`src/rtl/ioport_pcint_pkg.sv`:
```
// Shared AVR port address map, default pin-change register addresses and bus widths.
package ioport_pcint_pkg;

    localparam int unsigned ADR_W  = 6;
    localparam int unsigned DATA_W = 8;

    localparam logic [ADR_W-1:0] PCMSK_BASE = 6'h0C;
    localparam logic [ADR_W-1:0] PCIF_BASE  = 6'h0D;

    // Each port owns three consecutive addresses: PIN, DDR, PORT (port A at 0).
    function automatic logic [ADR_W-1:0] port_pin(input int unsigned number);
        return ADR_W'(3 * number);
    endfunction

    function automatic logic [ADR_W-1:0] port_ddr(input int unsigned number);
        return ADR_W'(3 * number + 1);
    endfunction

    function automatic logic [ADR_W-1:0] port_address(input int unsigned number);
        return ADR_W'(3 * number + 2);
    endfunction

endpackage

```
`src/rtl/ioport_pcint_io_sync2.sv`:
```
// Two-flop synchroniser for asynchronous inputs, synchronous active-low reset.
module io_sync2 #(
    parameter int unsigned W = 8
) (
    input  logic         clk,
    input  logic         rst_n,
    input  logic [W-1:0] d,
    output logic [W-1:0] q
);

    logic [W-1:0] meta;

    always_ff @(posedge clk) begin
        if (!rst_n) begin
            meta <= '0;
            q    <= '0;
        end else begin
            meta <= d;
            q    <= meta;
        end
    end

endmodule

```
`src/rtl/ioport_pcint.sv`:
```
// AVR I/O port with PORT/DDR/PIN registers, PIN-write toggle and masked pin-change interrupt.
module ioport_pcint
    import ioport_pcint_pkg::*;
#(
    parameter int unsigned      NUMBER  = 0,
    parameter int unsigned      BITS    = 8,
    parameter bit               ENA_OUT = 1'b1,
    parameter bit               ENA_IN  = 1'b1,
    parameter logic [ADR_W-1:0] MSK_ADR = PCMSK_BASE,
    parameter logic [ADR_W-1:0] FLG_ADR = PCIF_BASE
) (
    input  logic              clk_i,
    input  logic              rst_ni,
    input  logic              ena_i,
    input  logic [ADR_W-1:0]  adr_i,
    input  logic [DATA_W-1:0] data_i,
    output logic [DATA_W-1:0] data_o,
    input  logic              re_i,
    input  logic              we_i,
    output logic              selected_o,
    output logic              irq_o,
    input  logic              irq_ack_i,
    input  logic [BITS-1:0]   port_i,
    output logic [BITS-1:0]   port_o,
    output logic [BITS-1:0]   port_oe_o
);

    localparam logic [ADR_W-1:0] PORT_ADR = port_address(NUMBER);
    localparam logic [ADR_W-1:0] DDR_ADR  = port_ddr(NUMBER);
    localparam logic [ADR_W-1:0] PIN_ADR  = port_pin(NUMBER);
    localparam bit               DDR_IMPL = ENA_OUT && ENA_IN;
    localparam bit               DDR_ONES = ENA_OUT && !ENA_IN;

    logic [BITS-1:0] port_q, ddr_q, msk_q, flg_q, hist_q, sync_q;
    logic            irq_q;
    logic [BITS-1:0] port_nxt, ddr_nxt, msk_nxt, flg_nxt, clr, chg;
    logic            hit_port, hit_ddr, hit_pin, hit_msk, hit_flg, wr;
    logic            unused_data;

    assign unused_data = ^data_i;

    io_sync2 #(.W(BITS)) u_sync (
        .clk   (clk_i),
        .rst_n (rst_ni),
        .d     (port_i),
        .q     (sync_q)
    );

    // Address decode and next-state for all registers.
    always_comb begin
        hit_port = ENA_OUT && (adr_i == PORT_ADR);
        hit_ddr  = ENA_OUT && (adr_i == DDR_ADR);
        hit_pin  = ENA_IN  && (adr_i == PIN_ADR);
        hit_msk  = ENA_IN  && (adr_i == MSK_ADR);
        hit_flg  = ENA_IN  && (adr_i == FLG_ADR);
        wr       = we_i && ena_i;

        port_nxt = port_q;
        ddr_nxt  = ddr_q;
        msk_nxt  = msk_q;
        clr      = '0;

        // Toggle is checked first so it wins if PIN and PORT ever alias.
        if (wr && hit_pin && ENA_OUT) begin
            port_nxt = port_q ^ data_i[BITS-1:0];
        end else if (wr && hit_port) begin
            port_nxt = data_i[BITS-1:0];
        end
        if (wr && hit_ddr && DDR_IMPL) begin
            ddr_nxt = data_i[BITS-1:0];
        end
        if (wr && hit_msk) begin
            msk_nxt = data_i[BITS-1:0];
        end
        if (wr && hit_flg) begin
            clr = data_i[BITS-1:0];
        end
        if (irq_ack_i && ena_i) begin
            clr = '1;
        end

        // A change in the same cycle as a clear keeps its flag.
        chg     = (sync_q ^ hist_q) & msk_q;
        flg_nxt = (flg_q & ~clr) | chg;
    end

    always_ff @(posedge clk_i) begin
        if (!rst_ni) begin
            port_q <= '0;
            ddr_q  <= '0;
            msk_q  <= '0;
            flg_q  <= '0;
            hist_q <= '0;
            irq_q  <= 1'b0;
        end else begin
            port_q <= port_nxt;
            ddr_q  <= ddr_nxt;
            msk_q  <= msk_nxt;
            flg_q  <= flg_nxt;
            hist_q <= sync_q;
            irq_q  <= |flg_nxt;
        end
    end

    assign port_o    = port_q;
    assign port_oe_o = DDR_ONES ? {BITS{1'b1}} : ddr_q;
    assign irq_o     = irq_q;

    assign data_o = ({DATA_W{hit_port}} & DATA_W'(port_q))
                  | ({DATA_W{hit_ddr}}  & DATA_W'(port_oe_o))
                  | ({DATA_W{hit_pin}}  & DATA_W'(sync_q))
                  | ({DATA_W{hit_msk}}  & DATA_W'(msk_q))
                  | ({DATA_W{hit_flg}}  & DATA_W'(flg_q));

    assign selected_o = re_i && (hit_port || hit_ddr || hit_pin || hit_msk || hit_flg);

endmodule

```
`config.mk`:
```
export PLATFORM = ihp-sg13g2
export DESIGN_NAME = ioport_pcint
export DESIGN_NICKNAME = d
export VERILOG_FILES = /design/src/rtl/ioport_pcint_pkg.sv /design/src/rtl/ioport_pcint_io_sync2.sv /design/src/rtl/ioport_pcint.sv
export SDC_FILE = /design/constraint.sdc
export NUM_CORES = 1
export LEC_CHECK = 0
export BUFFER_PORTS_ARGS = -buffer_cell sg13g2_buf_4
export CAP_MARGIN = 15
export CORE_MARGIN = 22
export CORE_UTILIZATION = 56
export DETAILED_ROUTE_END_ITERATION = 8
export PLACE_DENSITY = 0.82
export SLEW_MARGIN = 20
export SYNTH_ARGS = -nofsm -noshare
export SYNTH_HDL_FRONTEND = slang
export SYNTH_SLANG_ARGS = --single-unit
```
`constraint.sdc`:
```
create_clock -name clk_i -period 1.7 [get_ports clk_i]
set_input_delay 0.51 -clock clk_i [delete_from_list [all_inputs] [get_ports clk_i]]
set_output_delay 0.51 -clock clk_i [all_outputs]
set_load 0.03 [all_outputs]
```
=== Word-level counts from Yosys, hierarchy flattened ===
Index checks and enable logic that the tools add are counted.

* Equality and inequality tests: 4
* Mux-type cells: 4
* Bitwise logic cells: 15
* Reduce and logical (&&, ||, !) cells: 15

{| class="wikitable"
|+ Operators with widths
! cell !! number
|-
| $and 8x8->8 || 7
|-
| $or 8x8->8 || 5
|-
| $mux 8 || 4
|-
| $xor 8x8->8 || 2
|-
| $eq 6x4->1 const B || 2
|-
| $logic_and 1x1->1 || 8
|-
| $not 8->8 || 1
|-
| $reduce_or 8->1 || 1
|-
| $eq 6x1->1 const B || 1
|-
| $eq 6x2->1 const B || 1
|-
| $logic_not 6->1 || 1
|-
| $logic_or 1x1->1 || 4
|-
| $reduce_bool 2->1 || 1
|}

* Bits in registers: 57
* Bits of input ports: 28
* Output and inout bits: 26
* Word-level logic and storage cells: 46

=== Logic depth before layout (Yosys ltp) ===
Gate-level depths: netlist of the first run.

* Depth after elaboration: 8
* Depth in mapped cells: 8
* Depth with buffers taken out: 5

=== Cells and area by module ===
Synthesis of the first run repeated with hierarchy kept, for this count alone.

* Cells, all modules: 292
* Area total of the unflattened synthesis: 5139.7 um2

{| class="wikitable"
|+ Modules (own cells, without submodules)
! module !! instances !! cells an instance !! area an instance (um2)
|-
| ioport_pcint || 1 || 258 || 4179.8
|-
| io_sync2 || 1 || 34 || 959.8
|}

=== Least setup slack after synthesis of the first run ===
Ideal clock, no wire load.

* Path type: input to output
* From: input adr_i[1]
* To: output data_o[0]
* Arrival time: 1.206 ns
* Setup slack: -0.016 ns
* Stages: 6
* Path buffers: 2
* Cell sequence: buf_4 nand3b_1 buf_2 nor2_1 a221oi_1 inv_1

* Word-level cells in the longest chain between the ends: 6
* Elaborated cells between the ends (all ways): 14

{| class="wikitable"
|+ Ends and longest elaborated chain
! element !! line !! RTL
|-
| start: declaration || ioport_pcint.sv:15 || <nowiki>input logic [ADR_W-1:0] adr_i,</nowiki>
|-
| $eq 6x2->1 or $eq 6x1->1 (tied branches) || ioport_pcint.sv:51, ioport_pcint.sv:52 ||
|-
| $and 8x8->8 (on tied branches) || ioport_pcint.sv:109, ioport_pcint.sv:110 ||
|-
| $or 8x8->8 || ioport_pcint.sv:110 || <nowiki>| ({DATA_W{hit_ddr}} & DATA_W'(port_oe_o))</nowiki>
|-
| $or 8x8->8 || ioport_pcint.sv:111 || <nowiki>| ({DATA_W{hit_pin}} & DATA_W'(sync_q))</nowiki>
|-
| $or 8x8->8 || ioport_pcint.sv:112 || <nowiki>| ({DATA_W{hit_msk}} & DATA_W'(msk_q))</nowiki>
|-
| $or 8x8->8 (*) || ioport_pcint.sv:113 || <nowiki>| ({DATA_W{hit_flg}} & DATA_W'(flg_q));</nowiki>
|-
| end: declaration || ioport_pcint.sv:17 || <nowiki>output logic [DATA_W-1:0] data_o,</nowiki>
|}

Mark *: on every way between the ends. The rest lies on a longest branch, timed or not.

=== Worst setup path in the final report of the first run ===
* From: input adr_i[5]
* To: output data_o[4]

The elaborated chain is that of the path after synthesis.

==> results by group, run 1 <==
Outcome
  – Status: complete, but fails checks
  – Failing checks: max-fanout violations, negative setup slack

Clock tree
  – Clock tree sinks: 57
  – Worst-path clk slew: 30 ps
  – CTS Buffer Depth: 2
  – CTS Buf Count: 17
  – H-Tree Depth: 4
  – Root buf cell: buf_4
  – CTS tree: built
  – Clock Latency Late Sink: 330 ps

Power
  – Logic pwr share: 0.047
  – Switching Power: ~470 uW
  – Tot Pwr: slightly above 3000 uW
  – Switch share: 0.151
  – Clock power frac: 0.357
  – Flop pwr share: 0.597
  – Internal: 2630 uW
  – PD cells: between 400 and 500 nW/um2
  – P_leak: 0.185 uW
  – Max VDD drop: ~0.0045 V

Logic synthesis
  – Post-synthesis instance total: between 200 and 300
  – Synth area leaders: dfrbpq_1 55%, and2_1 6.2%, mux2_1 5.7%, nand2_1 4.5%, a21oi_1 4.2%
  – Register area share after synthesis: 0.545
  – Synthesis-stage register bit count: 57
  – Top_reg_cell synth: dfrbpq_1
  – Yosys cell types: 28
  – Post-synth top area cell: dfrbpq_1
  – Post-Synthesis Cell Area: 5120 um2
  – Synthesized area per cell: between 15 and 20 um2
  – Synth warn: 1
  – Share of the synthesized area in the top cell type: 0.545
  – Post-synth top cells: 57 x dfrbpq_1, 35 x and2_1, 32 x nand2_1
  – Count leader, synth: dfrbpq_1

Floorplanning
  – Num tapcells: 0
  – Die width: between 100 and 150 um
  – # rows: 25
  – Core Area: between 9000 and 10000 um2
  – Die area: approximately 20000 um2
  – IO Count: 54
  – Die Ht: 140 um
  – Initial core utilization: 0.568

STA
  – Final hold vios: 0
  – Setup-failing EPs final: 8
  – Minimum hold slack: approximately 260 ps
  – Slew Limit Fails: 0
  – Max-fanout violation count: 1
  – Relative slew slack: 0.901
  – Max Clk Rate: around 570 MHz
  – RSZ-0062 raised after global routing: yes
  – Fin crit period: roughly 1800 ps
  – Worst Max-Slew Pin Slew: about 250 ps
  – Clock Skews: between 2 and 2.5 ps
  – Final worst slack: -56.4 ps
  – Tcrit/Tclk final: 1.03

Worst setup path
  – Crit-path slowest cell: nor4_2
  – Delay-heaviest family, CP: buffers and inverters
  – R2R Path End: irq_o
  – Max FO, Critical Path: 8
  – Reg-to-reg slack, setup: roughly 700 ps
  – CP endpoint kind: output port
  – Arrival @ worst endpoint: between 1000 and 1500 ps
  – CP startpoint: adr_i[5]
  – Critical path class: input port to output port
  – Worst setup SP type: input port
  – CP required: around 1200 ps
  – Critical path cell sequence: buf_16 -> nor4_2 -> nand2_1 -> buf_4 -> a21oi_1 -> a221oi_1 -> inv_1 -> buf_4
  – R2R depth: 5
  – Cell mode on critical path: buf_4
  – Max stage delay on crit path: between 150 and 200 ps
  – Critical R2R Launch: u_sync.q[1]
  – WP buf/inv: 4

Min path
  – Hold-critical path depth: 1
  – Hold Path Class: flop to flop
  – WHS Endpoint: u_sync.q[0]
  – Worst hold start: u_sync.meta[0]

Route
  – Post-route ant nets: 0
  – Vias/cell: around 5.6
  – DRC: 0
  – First drt pass iteration count: 4
  – WL/cell: around 23 um
  – Post-Route WL: 10200 um
  – First DRT Iteration DRCs: 205
  – Vias: 2464

Global route
  – Initial antenna violation count: 0
  – Largest net degree at the start of global routing: 17
  – Vias in the first global route: between 2000 and 2500
  – Gr ovfl total: 0
  – Total global-route track usage: 0.0757
  – First-pass GRT wire length: 16100 um

Finish
  – Final Instance Area: approximately 7000 um2
  – Share of cells above drive strength 1: 0.190
  – Ant diodes: 0
  – Final Util: 0.772
  – Fin nets: about 470
  – Area growth from synthesis to layout: 35.9%

Placement
  – Hpwl dp: slightly below 8000 um
  – Port bufs: 53
  – Routability Congestion: between 0.5 and 0.6
  – Area after DPL: approximately 6400 um2

Run
  – # Max-Cap Violations: 0
-- routing by layer --
metal | wire length, um | vias to the layer above | global-route usage | share of wire
Metal3 | 4080 | 109 | 0.112 | 0.40
Metal1 | - | 1291 | - | -
Metal4 | 657 | 8 | 0.00532 | 0.064
Metal2 | 5440 | 1056 | 0.197 | 0.53
Metal5 | 57 | - | 0 | 0.0056
-- per-stage QoR --
stage                     instances  TNS, ps  setup slack [ps]
after floorplan                 348        0              34.5
after global placement          417     -105             -16.1
after detailed placement        417     -382             -65.2
after CTS                       443     -303             -53.9
after global routing            443     -775              -113
final                           443     -298             -56.4
-- how the worst max path moves through the flow --
stage                            to  slack, ps  cells after the start
final                     data_o[4]        -60                      8
after global routing      data_o[2]       -110                      8
after CTS                 data_o[4]        -50                      8
after detailed placement  data_o[4]        -70                      7
after global placement    data_o[2]        -20                      7
after floorplan           data_o[0]         30                      4
-- registers in the layout, summed over array words and instances (netlist names) --
register	cells
irq_o	1
port_oe_o	8
msk_q	8
hist_q	8
port_o	8
flg_q	8
u_sync.q	8
u_sync.meta	8
-- final cells by class --
type	count	area, um2
clock inverters	7	38.1
inverters	11	59.9
flip-flops and latches	57	2790
tie cells	57	414
repair buffers	88	1160
clock buffers	17	392
fillers	372	2060
multi-input cells	206	2110
-- cells by family (layout without fill, tap and decap cells) --
logic type	Yosys count	count (layout)	share of synthesized area
AND/OR/NAND/NOR	115	115	0.198
AO/OA/AOI/OAI	67	67	0.134
flip-flops	57	57	0.545
buffers and inverters	28	123	0.0425
multiplexers	16	16	0.0567
XOR/XNOR	8	8	0.0227
other	1	57	0.00142
-- placed cells by master (no fill, tap or decap), drive strengths merged --
master	Yosys	layout
nor4	6	6
xor2	8	8
a221oi	9	9
nand2	32	32
tiehi	1	57
and3	1	1
a22oi	14	14
a21o	1	1
buf	17	105
nand3	1	1
nor2	11	11
inv	11	18
and4	1	1
and2	35	35
or2	1	1
a21oi	24	24
nand4	2	2
o21ai	19	19
nor2b	7	7
nand2b	16	16
nor3	1	1
mux2	16	16
nand3b	1	1
dfrbpq	57	57
-- power groups by stage --
| stage | sequential, uW | clock, uW | combinational [uW] |
|---|---|---|---|
| 2_1_floorplan | 1860 | 0 | 67.2 |
| 3_3_place_gp | 1870 | 0 | 132 |
| 3_5_place_dp | 1870 | 0 | 136 |
| 4_1_cts | 1850 | 1120 | 142 |
| 5_1_grt | 1850 | 1170 | 158 |
| 6_report | 1850 | 1110 | 145 |
-- worst register-to-register path, delay by kind of cell (launching register included) --
kind | cells | stage delay, ps
xor gates and xnor gates | 1 | 120
DFF | 1 | 210
and+or+nand+nor | 2 | 320
AOI/OAI and AO/OA | 2 | 230
-- what timing repair did --
action | 4_1_cts | 5_1_grt
pin swaps | 8 | 2
gates resized for setup | 6 | 4
endpoints found under the setup margin | 9 | 9
setup buffers | 2 | 0
hold buffers | 0 | 0
No activity file was read; power rests on OpenSTA's default activity.
==> run 2: changes to the inputs <==
Settings changed: ABC_AREA set to 1, CORE_MARGIN 22 to unset, SLEW_MARGIN 20 to unset.
==> results by group, run 2 <==
Outcome
  – Status: complete, but fails checks
  – Failing checks: max-fanout violations, negative setup slack

Finish
  – Reg area: 2790 um2 (unchanged)
  – Ant diodes: 0 (unchanged)
  – Fin nets: 504 (+8.2%)
  – Share of cells above drive strength 1: 0.218 (+0.0287)
  – Area growth from synthesis to layout: 40.5%
  – Commonest non-fill, non-tap cells in the layout: 60 x nand2_1, 57 x dfrbpq_1, 57 x tiehi, 52 x inv_1, 50 x buf_4
  – # fillers: 320 (-14%)
  – Area of the multi-input gates: 1880 um2 (-11%)
  – Post-Layout Cell Count: 481 (+8.6%)
  – Final Util: 0.828 (+0.0559)
  – Commonest non-fill, non-tap cell in the layout: nand2_1
  – Final Instance Area: 7060 um2 (+1.4%)

Worst setup path
  – Max FO, Critical Path: 8 (unchanged)
  – CP endpoint kind: output port
  – Critical path class: input port to output port
  – Delay-heaviest family, CP: buffers and inverters
  – WP buf/inv: 5 (+1)
  – CP required: 1190 ps (about the same)
  – Crit-path slowest cell: nor4_2
  – Arrival @ worst endpoint: 1300 ps (+50 ps)
  – Max stage delay on crit path: 170 ps (about the same)
  – Worst setup SP type: input port
  – Critical path cell sequence: buf_16 -> buf_1 -> nand2_2 -> nor4_2 -> buf_8 -> buf_8 -> nand2_2 -> nand4_1 -> buf_4

Floorplanning
  – Die width: 130 um (-7.1%)
  – IO Count: 54 (unchanged)
  – Num tapcells: 0 (unchanged)
  – Die Ht: 130 um (-7.1%)
  – Core Area: 8530 um2 (-5.4%)
  – Initial core utilization: 0.589 (+0.0212)
  – # rows: 24 (-4.0%)
  – Die area: 16800 um2 (-14%)

Route
  – Max Used Layer: Metal4
  – WL Metal3: 4570 um (+12%)
  – First DRT Iteration DRCs: 208 (+1.5%)
  – First drt pass iteration count: 4 (unchanged)
  – Metal2 WL: 5810 um (+6.9%)
  – Post-Route WL: 11000 um (+7.5%)
  – DRC: 0 (unchanged)
  – WL/cell: 22.9 um (-0.99%)
  – WL Metal4: 613 um (-6.7%)
  – Vias: 2652 (+7.6%)
  – Vias/cell: 5.51 (-0.87%)
  – Post-route ant nets: 0 (unchanged)

STA
  – Final hold vios: 0 (unchanged)
  – Clock Skews: 4.49 ps (+2.13 ps)
  – Fin crit period: 1810 ps (+54.4 ps)
  – Max Clk Rate: 552 MHz (-3.0%)
  – Relative slew slack: 0.925 (+0.0236)
  – Slew Limit Fails: 0 (unchanged)
  – RSZ-0062 raised after global routing: yes
  – Tcrit/Tclk final: 1.07 (+0.0320)
  – Max-fanout violation count: 1 (unchanged)
  – Final worst slack: -111 ps (-54.4 ps)
  – Worst Max-Slew Pin Slew: 189 ps (-59.3 ps)
  – Minimum hold slack: 254 ps (-7.34 ps)
  – Setup-failing EPs final: 8 (unchanged)

Clock tree
  – Worst-path clk slew: 30 ps (about the same)
  – Clock Latency Late Sink: 330 ps (about the same)
  – H-Tree Depth: 4 (unchanged)
  – CTS Buf Count: 17 (unchanged)
  – Clock tree sinks: 57 (unchanged)
  – CTS Buffer Depth: 2 (unchanged)
  – CTS tree: built
  – Root buf cell: buf_4
  – # hold bufs at CTS: 0 (unchanged)

Global route
  – First-pass GRT wire length: 17300 um (+7.6%)
  – Vias in the first global route: 2672 (+7.4%)
  – Gr ovfl total: 0 (unchanged)
  – Total global-route track usage: 0.0920 (+0.0163)
  – Initial antenna violation count: 0 (unchanged)
  – Largest net degree at the start of global routing: 17 (unchanged)

Placement
  – Pre-CTS WS: -170 ps (-105 ps)
  – Routability Congestion: 0.504 (-7.5%)
  – Port bufs: 53 (unchanged)
  – Area after DPL: 6370 um2 (-1.1%)
  – Placed Cells incl. Taps: 449 (+7.7%)
  – Hpwl dp: 8050 um (+1.9%)

Logic synthesis
  – Top_reg_cell synth: dfrbpq_1
  – Post-Synthesis Cell Area: 5030 um2 (-1.9%)
  – Post-synth top area cell: dfrbpq_1
  – Synth area leaders: dfrbpq_1 56%, nand2_1 9.7%, a21oi_1 6.0%, inv_1 5.2%, o21ai_1 4.5%
  – Yosys cell types: 21 (-25%)
  – Post-synth top cells: 67 x nand2_1, 57 x dfrbpq_1, 48 x inv_1
  – Register area share after synthesis: 0.556 (+0.0106)
  – Share of the synthesized area in the top cell type: 0.556 (+0.0106)
  – Synthesis-stage register bit count: 57 (unchanged)
  – Count leader, synth: nand2_1
  – Post-synthesis instance total: 320 (+9.6%)
  – Synthesized area per cell: 15.7 um2 (-10%)
  – Synth warn: 1 (unchanged)

Power
  – PD cells: 440 nW/um2 (-1.1%)
  – P_leak: 0.152 uW (-17%)
  – Max VDD drop: 0.00684 V (+52%)

Run
  – # Max-Cap Violations: 0 (unchanged)

Min path
  – Hold Path Class: flop to flop
## run 2: through the flow
stage          power [uW]  TNS, ps
6_report             3110     -738
2_1_floorplan        1920        0
3_5_place_dp         1990    -1180
3_3_place_gp         1980    -1050
4_1_cts              3120     -733
5_1_grt              3200    -1170
## run 2: worst paths after layout
kind                        from           to  slack, ps  cells past startpoint
hold reg to reg   u_sync.meta[6]  u_sync.q[6]        250                      2
setup / recovery        adr_i[3]    data_o[4]       -110                      9
hold / removal    u_sync.meta[6]  u_sync.q[6]        250                      2
setup reg to reg     u_sync.q[5]        irq_o        790                      7
## run 2: repair_timing
action                     CTS  global route
resized for setup           17             9
setup buffers                6             4
pin swaps                   11            10
setup endpoints to repair    8             9
## run 2: cells by family (layout without fill, tap and decap cells)
logic type / count (synthesis) / count (layout) / synth area share
other: 1 / 57 / 0.00144
buffers and inverters: 59 / 164 / 0.0776
AND/OR/NAND/NOR: 128 / 128 / 0.224
AO/OA/AOI/OAI: 75 / 75 / 0.141
flip-flops: 57 / 57 / 0.556
## run 2: final cells by class
cell class                      count  area share
Timing Repair Buffer               92       0.179
Clock inverter                      7     0.00539
Multi-Input combinational cell    203       0.266
Sequential cell                    57       0.395
Inverter                           48      0.0398
Tie cell                           57      0.0586
Clock buffer                       17      0.0555
## run 2: worst reg2reg max path, stage delays in order (launching register included)
cell,delay [ps]
dfrbpq_1,220
a21oi_1,90
o21ai_1,80
nand2_1,110
nor2_1,100
nand2_1,60
nor2_1,80
nor2b_1,40
## run 2: power by group
part	switching [uW]	internal, uW
combinational	78.3	62.2
sequential	10.1	1840
clock	398	719
total	487	2620
## run 2: per-layer routing
metal   GRT usage  vias to the layer above
Metal5          0                        -
Metal3      0.129                      101
Metal1          -                     1381
Metal4    0.00275                        0
Metal2      0.253                     1170
==> run 3: changes to the inputs <==
Settings changed: ABC_AREA 1 to unset.
==> results by group, run 3 (synthesis results as in run 1) <==
Min path
  – WHS Endpoint: u_sync.q[5]
  – Worst hold start: u_sync.meta[5]
  – Hold-critical path depth: 1 (-1)
  – Hold Path Class: flop to flop

Floorplanning
  – Num tapcells: 0 (unchanged)
  – Die area: 17100 um2 (+1.4%)
  – Core Area: 8620 um2 (+1.0%)
  – Die Ht: 131 um (+0.71%)
  – Initial core utilization: 0.594 (+0.00542)
  – IO Count: 54 (unchanged)
  – Die width: 131 um (+0.71%)
  – # rows: 24 (unchanged)

Worst setup path
  – Worst setup SP type: input port
  – Arrival @ worst endpoint: 1240 ps (-60 ps)
  – R2R depth: 5 (-2)
  – CP endpoint kind: output port
  – Max FO, Critical Path: 8 (unchanged)
  – Reg-to-reg slack, setup: 700 ps (-90 ps)
  – Critical R2R Launch: u_sync.q[1]
  – CP required: 1190 ps (about the same)
  – CP startpoint: adr_i[3]
  – R2R Path End: irq_o
  – Critical path class: input port to output port

Route
  – WL Metal4: 545 um (-11%)
  – WL/cell: 23.2 um (+1.3%)
  – Vias/cell: 5.60 (+1.6%)
  – First DRT Iteration DRCs: 174 (-16%)
  – First drt pass iteration count: 4 (unchanged)
  – WL Metal3: 4310 um (-5.8%)
  – Post-Route WL: 10300 um (-6.3%)
  – Metal2 WL: 5430 um (-6.6%)
  – DRC: 0 (unchanged)
  – Vias: 2493 (-6.0%)
  – Post-route ant nets: 0 (unchanged)

Power
  – Switching Power: 479 uW (-1.6%)
  – P_leak: 0.154 uW (+1.2%)
  – Tot Pwr: 3120 uW (+0.24%)
  – PD cells: 437 nW/um2 (-0.65%)
  – Logic pwr share: 0.050 (+0.005)
  – Switch share: 0.154 (-0.00292)
  – Clock power frac: 0.357 (-0.003)
  – Max VDD drop: 0.00464 V (-32%)
  – Internal: 2640 uW (+0.59%)
  – Flop pwr share: 0.593 (-0.002)

STA
  – Final worst slack: -46.6 ps (+64.2 ps)
  – Clock Skews: 4.49 ps (-0.00109 ps)
  – RSZ-0062 raised after global routing: yes
  – Relative slew slack: 0.879 (-0.0462)
  – Setup-failing EPs final: 8 (unchanged)
  – Final hold vios: 0 (unchanged)
  – Max-fanout violation count: 1 (unchanged)
  – Tcrit/Tclk final: 1.03 (-0.0378)
  – Worst Max-Slew Pin Slew: 304 ps (+116 ps)
  – Slew Limit Fails: 0 (unchanged)
  – Max Clk Rate: 573 MHz (+3.7%)
  – Fin crit period: 1750 ps (-64.2 ps)

Outcome
  – Status: complete, but fails checks
  – Failing checks: max-fanout violations, negative setup slack

Finish
  – Final Instance Area: 7130 um2 (+0.90%)
  – Reg area: 2790 um2 (unchanged)
  – Ant diodes: 0 (unchanged)
  – # fillers: 322 (+0.63%)
  – Share of cells above drive strength 1: 0.202 (-0.0160)
  – Area growth from synthesis to layout: 39.1%
  – Fin nets: 468 (-7.1%)
  – Commonest non-fill, non-tap cells in the layout: 57 x dfrbpq_1, 57 x tiehi, 43 x buf_4, 34 x and2_1, 32 x nand2_1
  – Area of the multi-input gates: 2160 um2 (+15%)

Clock tree
  – Worst-path clk slew: 30 ps (about the same)
  – Clock Latency Late Sink: 330 ps (about the same)
  – Clock tree sinks: 57 (unchanged)
  – CTS Buffer Depth: 2 (unchanged)
  – H-Tree Depth: 4 (unchanged)
  – CTS Buf Count: 17 (unchanged)
  – CTS tree: built
  – Root buf cell: buf_4

Global route
  – Initial antenna violation count: 0 (unchanged)
  – Gr ovfl total: 0 (unchanged)
  – First-pass GRT wire length: 16100 um (-6.9%)
  – Total global-route track usage: 0.0862 (-0.00579)
  – Vias in the first global route: 2462 (-7.9%)
  – Largest net degree at the start of global routing: 17 (unchanged)

Placement
  – Routability Congestion: 0.493 (-2.1%)
  – Area after DPL: 6470 um2 (+1.5%)
  – Hpwl dp: 7650 um (-5.0%)
  – Port bufs: 53 (unchanged)

Run
  – # Max-Cap Violations: 0 (unchanged)
## run 3: cell count changes in the layout (fill, tap and decap cells not counted), moves of 16 or more
| cell | delta |
|---|---|
| a21oi_1 | -16 |
| mux2_1 | +16 |
| nand2_1 | -28 |
| inv_1 | -34 |
| nand2b_1 | +16 |
| and2_1 | +34 |
## run 3: worst max path at each step
| stage | endpoint | slack (ps) | cells past startpoint |
|---|---|---|---|
| 6_report | data_o[5] | -50 | 8 |
| 5_1_grt | data_o[7] | -110 | 8 |
| 4_1_cts | data_o[7] | -30 | 7 |
| 3_5_place_dp | data_o[7] | -50 | 7 |
| 3_3_place_gp | data_o[6] | -30 | 8 |
| 2_1_floorplan | data_o[0] | 30 | 4 |
## run 3: routing by layer
layer   GRT usage  up-vias  part of all wire
Metal3      0.128       95              0.42
Metal1          -     1295                 -
Metal5          0        -            0.0027
Metal2      0.227     1100              0.53
Metal4    0.00274        3             0.053
## run 3: critical path, stage by stage
cell      delay, ps
buf_16           60
nor4_2          170
nand2_1         110
buf_8           110
a21oi_2          60
a221oi_1         40
inv_1            70
buf_8            90
## run 3: per-stage QoR
stage               setup TNS (ps)  utilization  setup WS, ps  cells  hold WS [ps]
floorplan                        0            -          34.5    348           249
global placement              -188        0.750         -25.8    417           251
global route                  -799        0.827          -111    445           272
detailed placement            -342        0.750         -48.2    417           255
CTS                           -207        0.815         -31.8    442           264
finish                        -325        0.827         -46.6    445           263
## run 3: what timing repair did
item / CTS / global route
setup buffers: 1 / 3
pin swaps: 10 / 2
resized for setup: 12 / 12
setup endpoints to repair: 8 / 9
hold buffers: 0 / 0
## run 3: cell type report
cell class | count | area share
clock inverters | 7 | 0.00535
multi-input cells | 206 | 0.302
clock buffers | 17 | 0.0550
repair buffers | 90 | 0.179
inverters | 11 | 0.00840
flip-flops and latches | 57 | 0.392
tie cells | 57 | 0.0580
## run 3: power by group through the flow
stage | combinational (uW) | sequential [uW] | clock (uW)
global route | 169 | 1850 | 1190
finish | 155 | 1850 | 1110
floorplan | 67.2 | 1860 | 0
global placement | 138 | 1870 | 0
detailed placement | 140 | 1870 | 0
CTS | 146 | 1850 | 1130
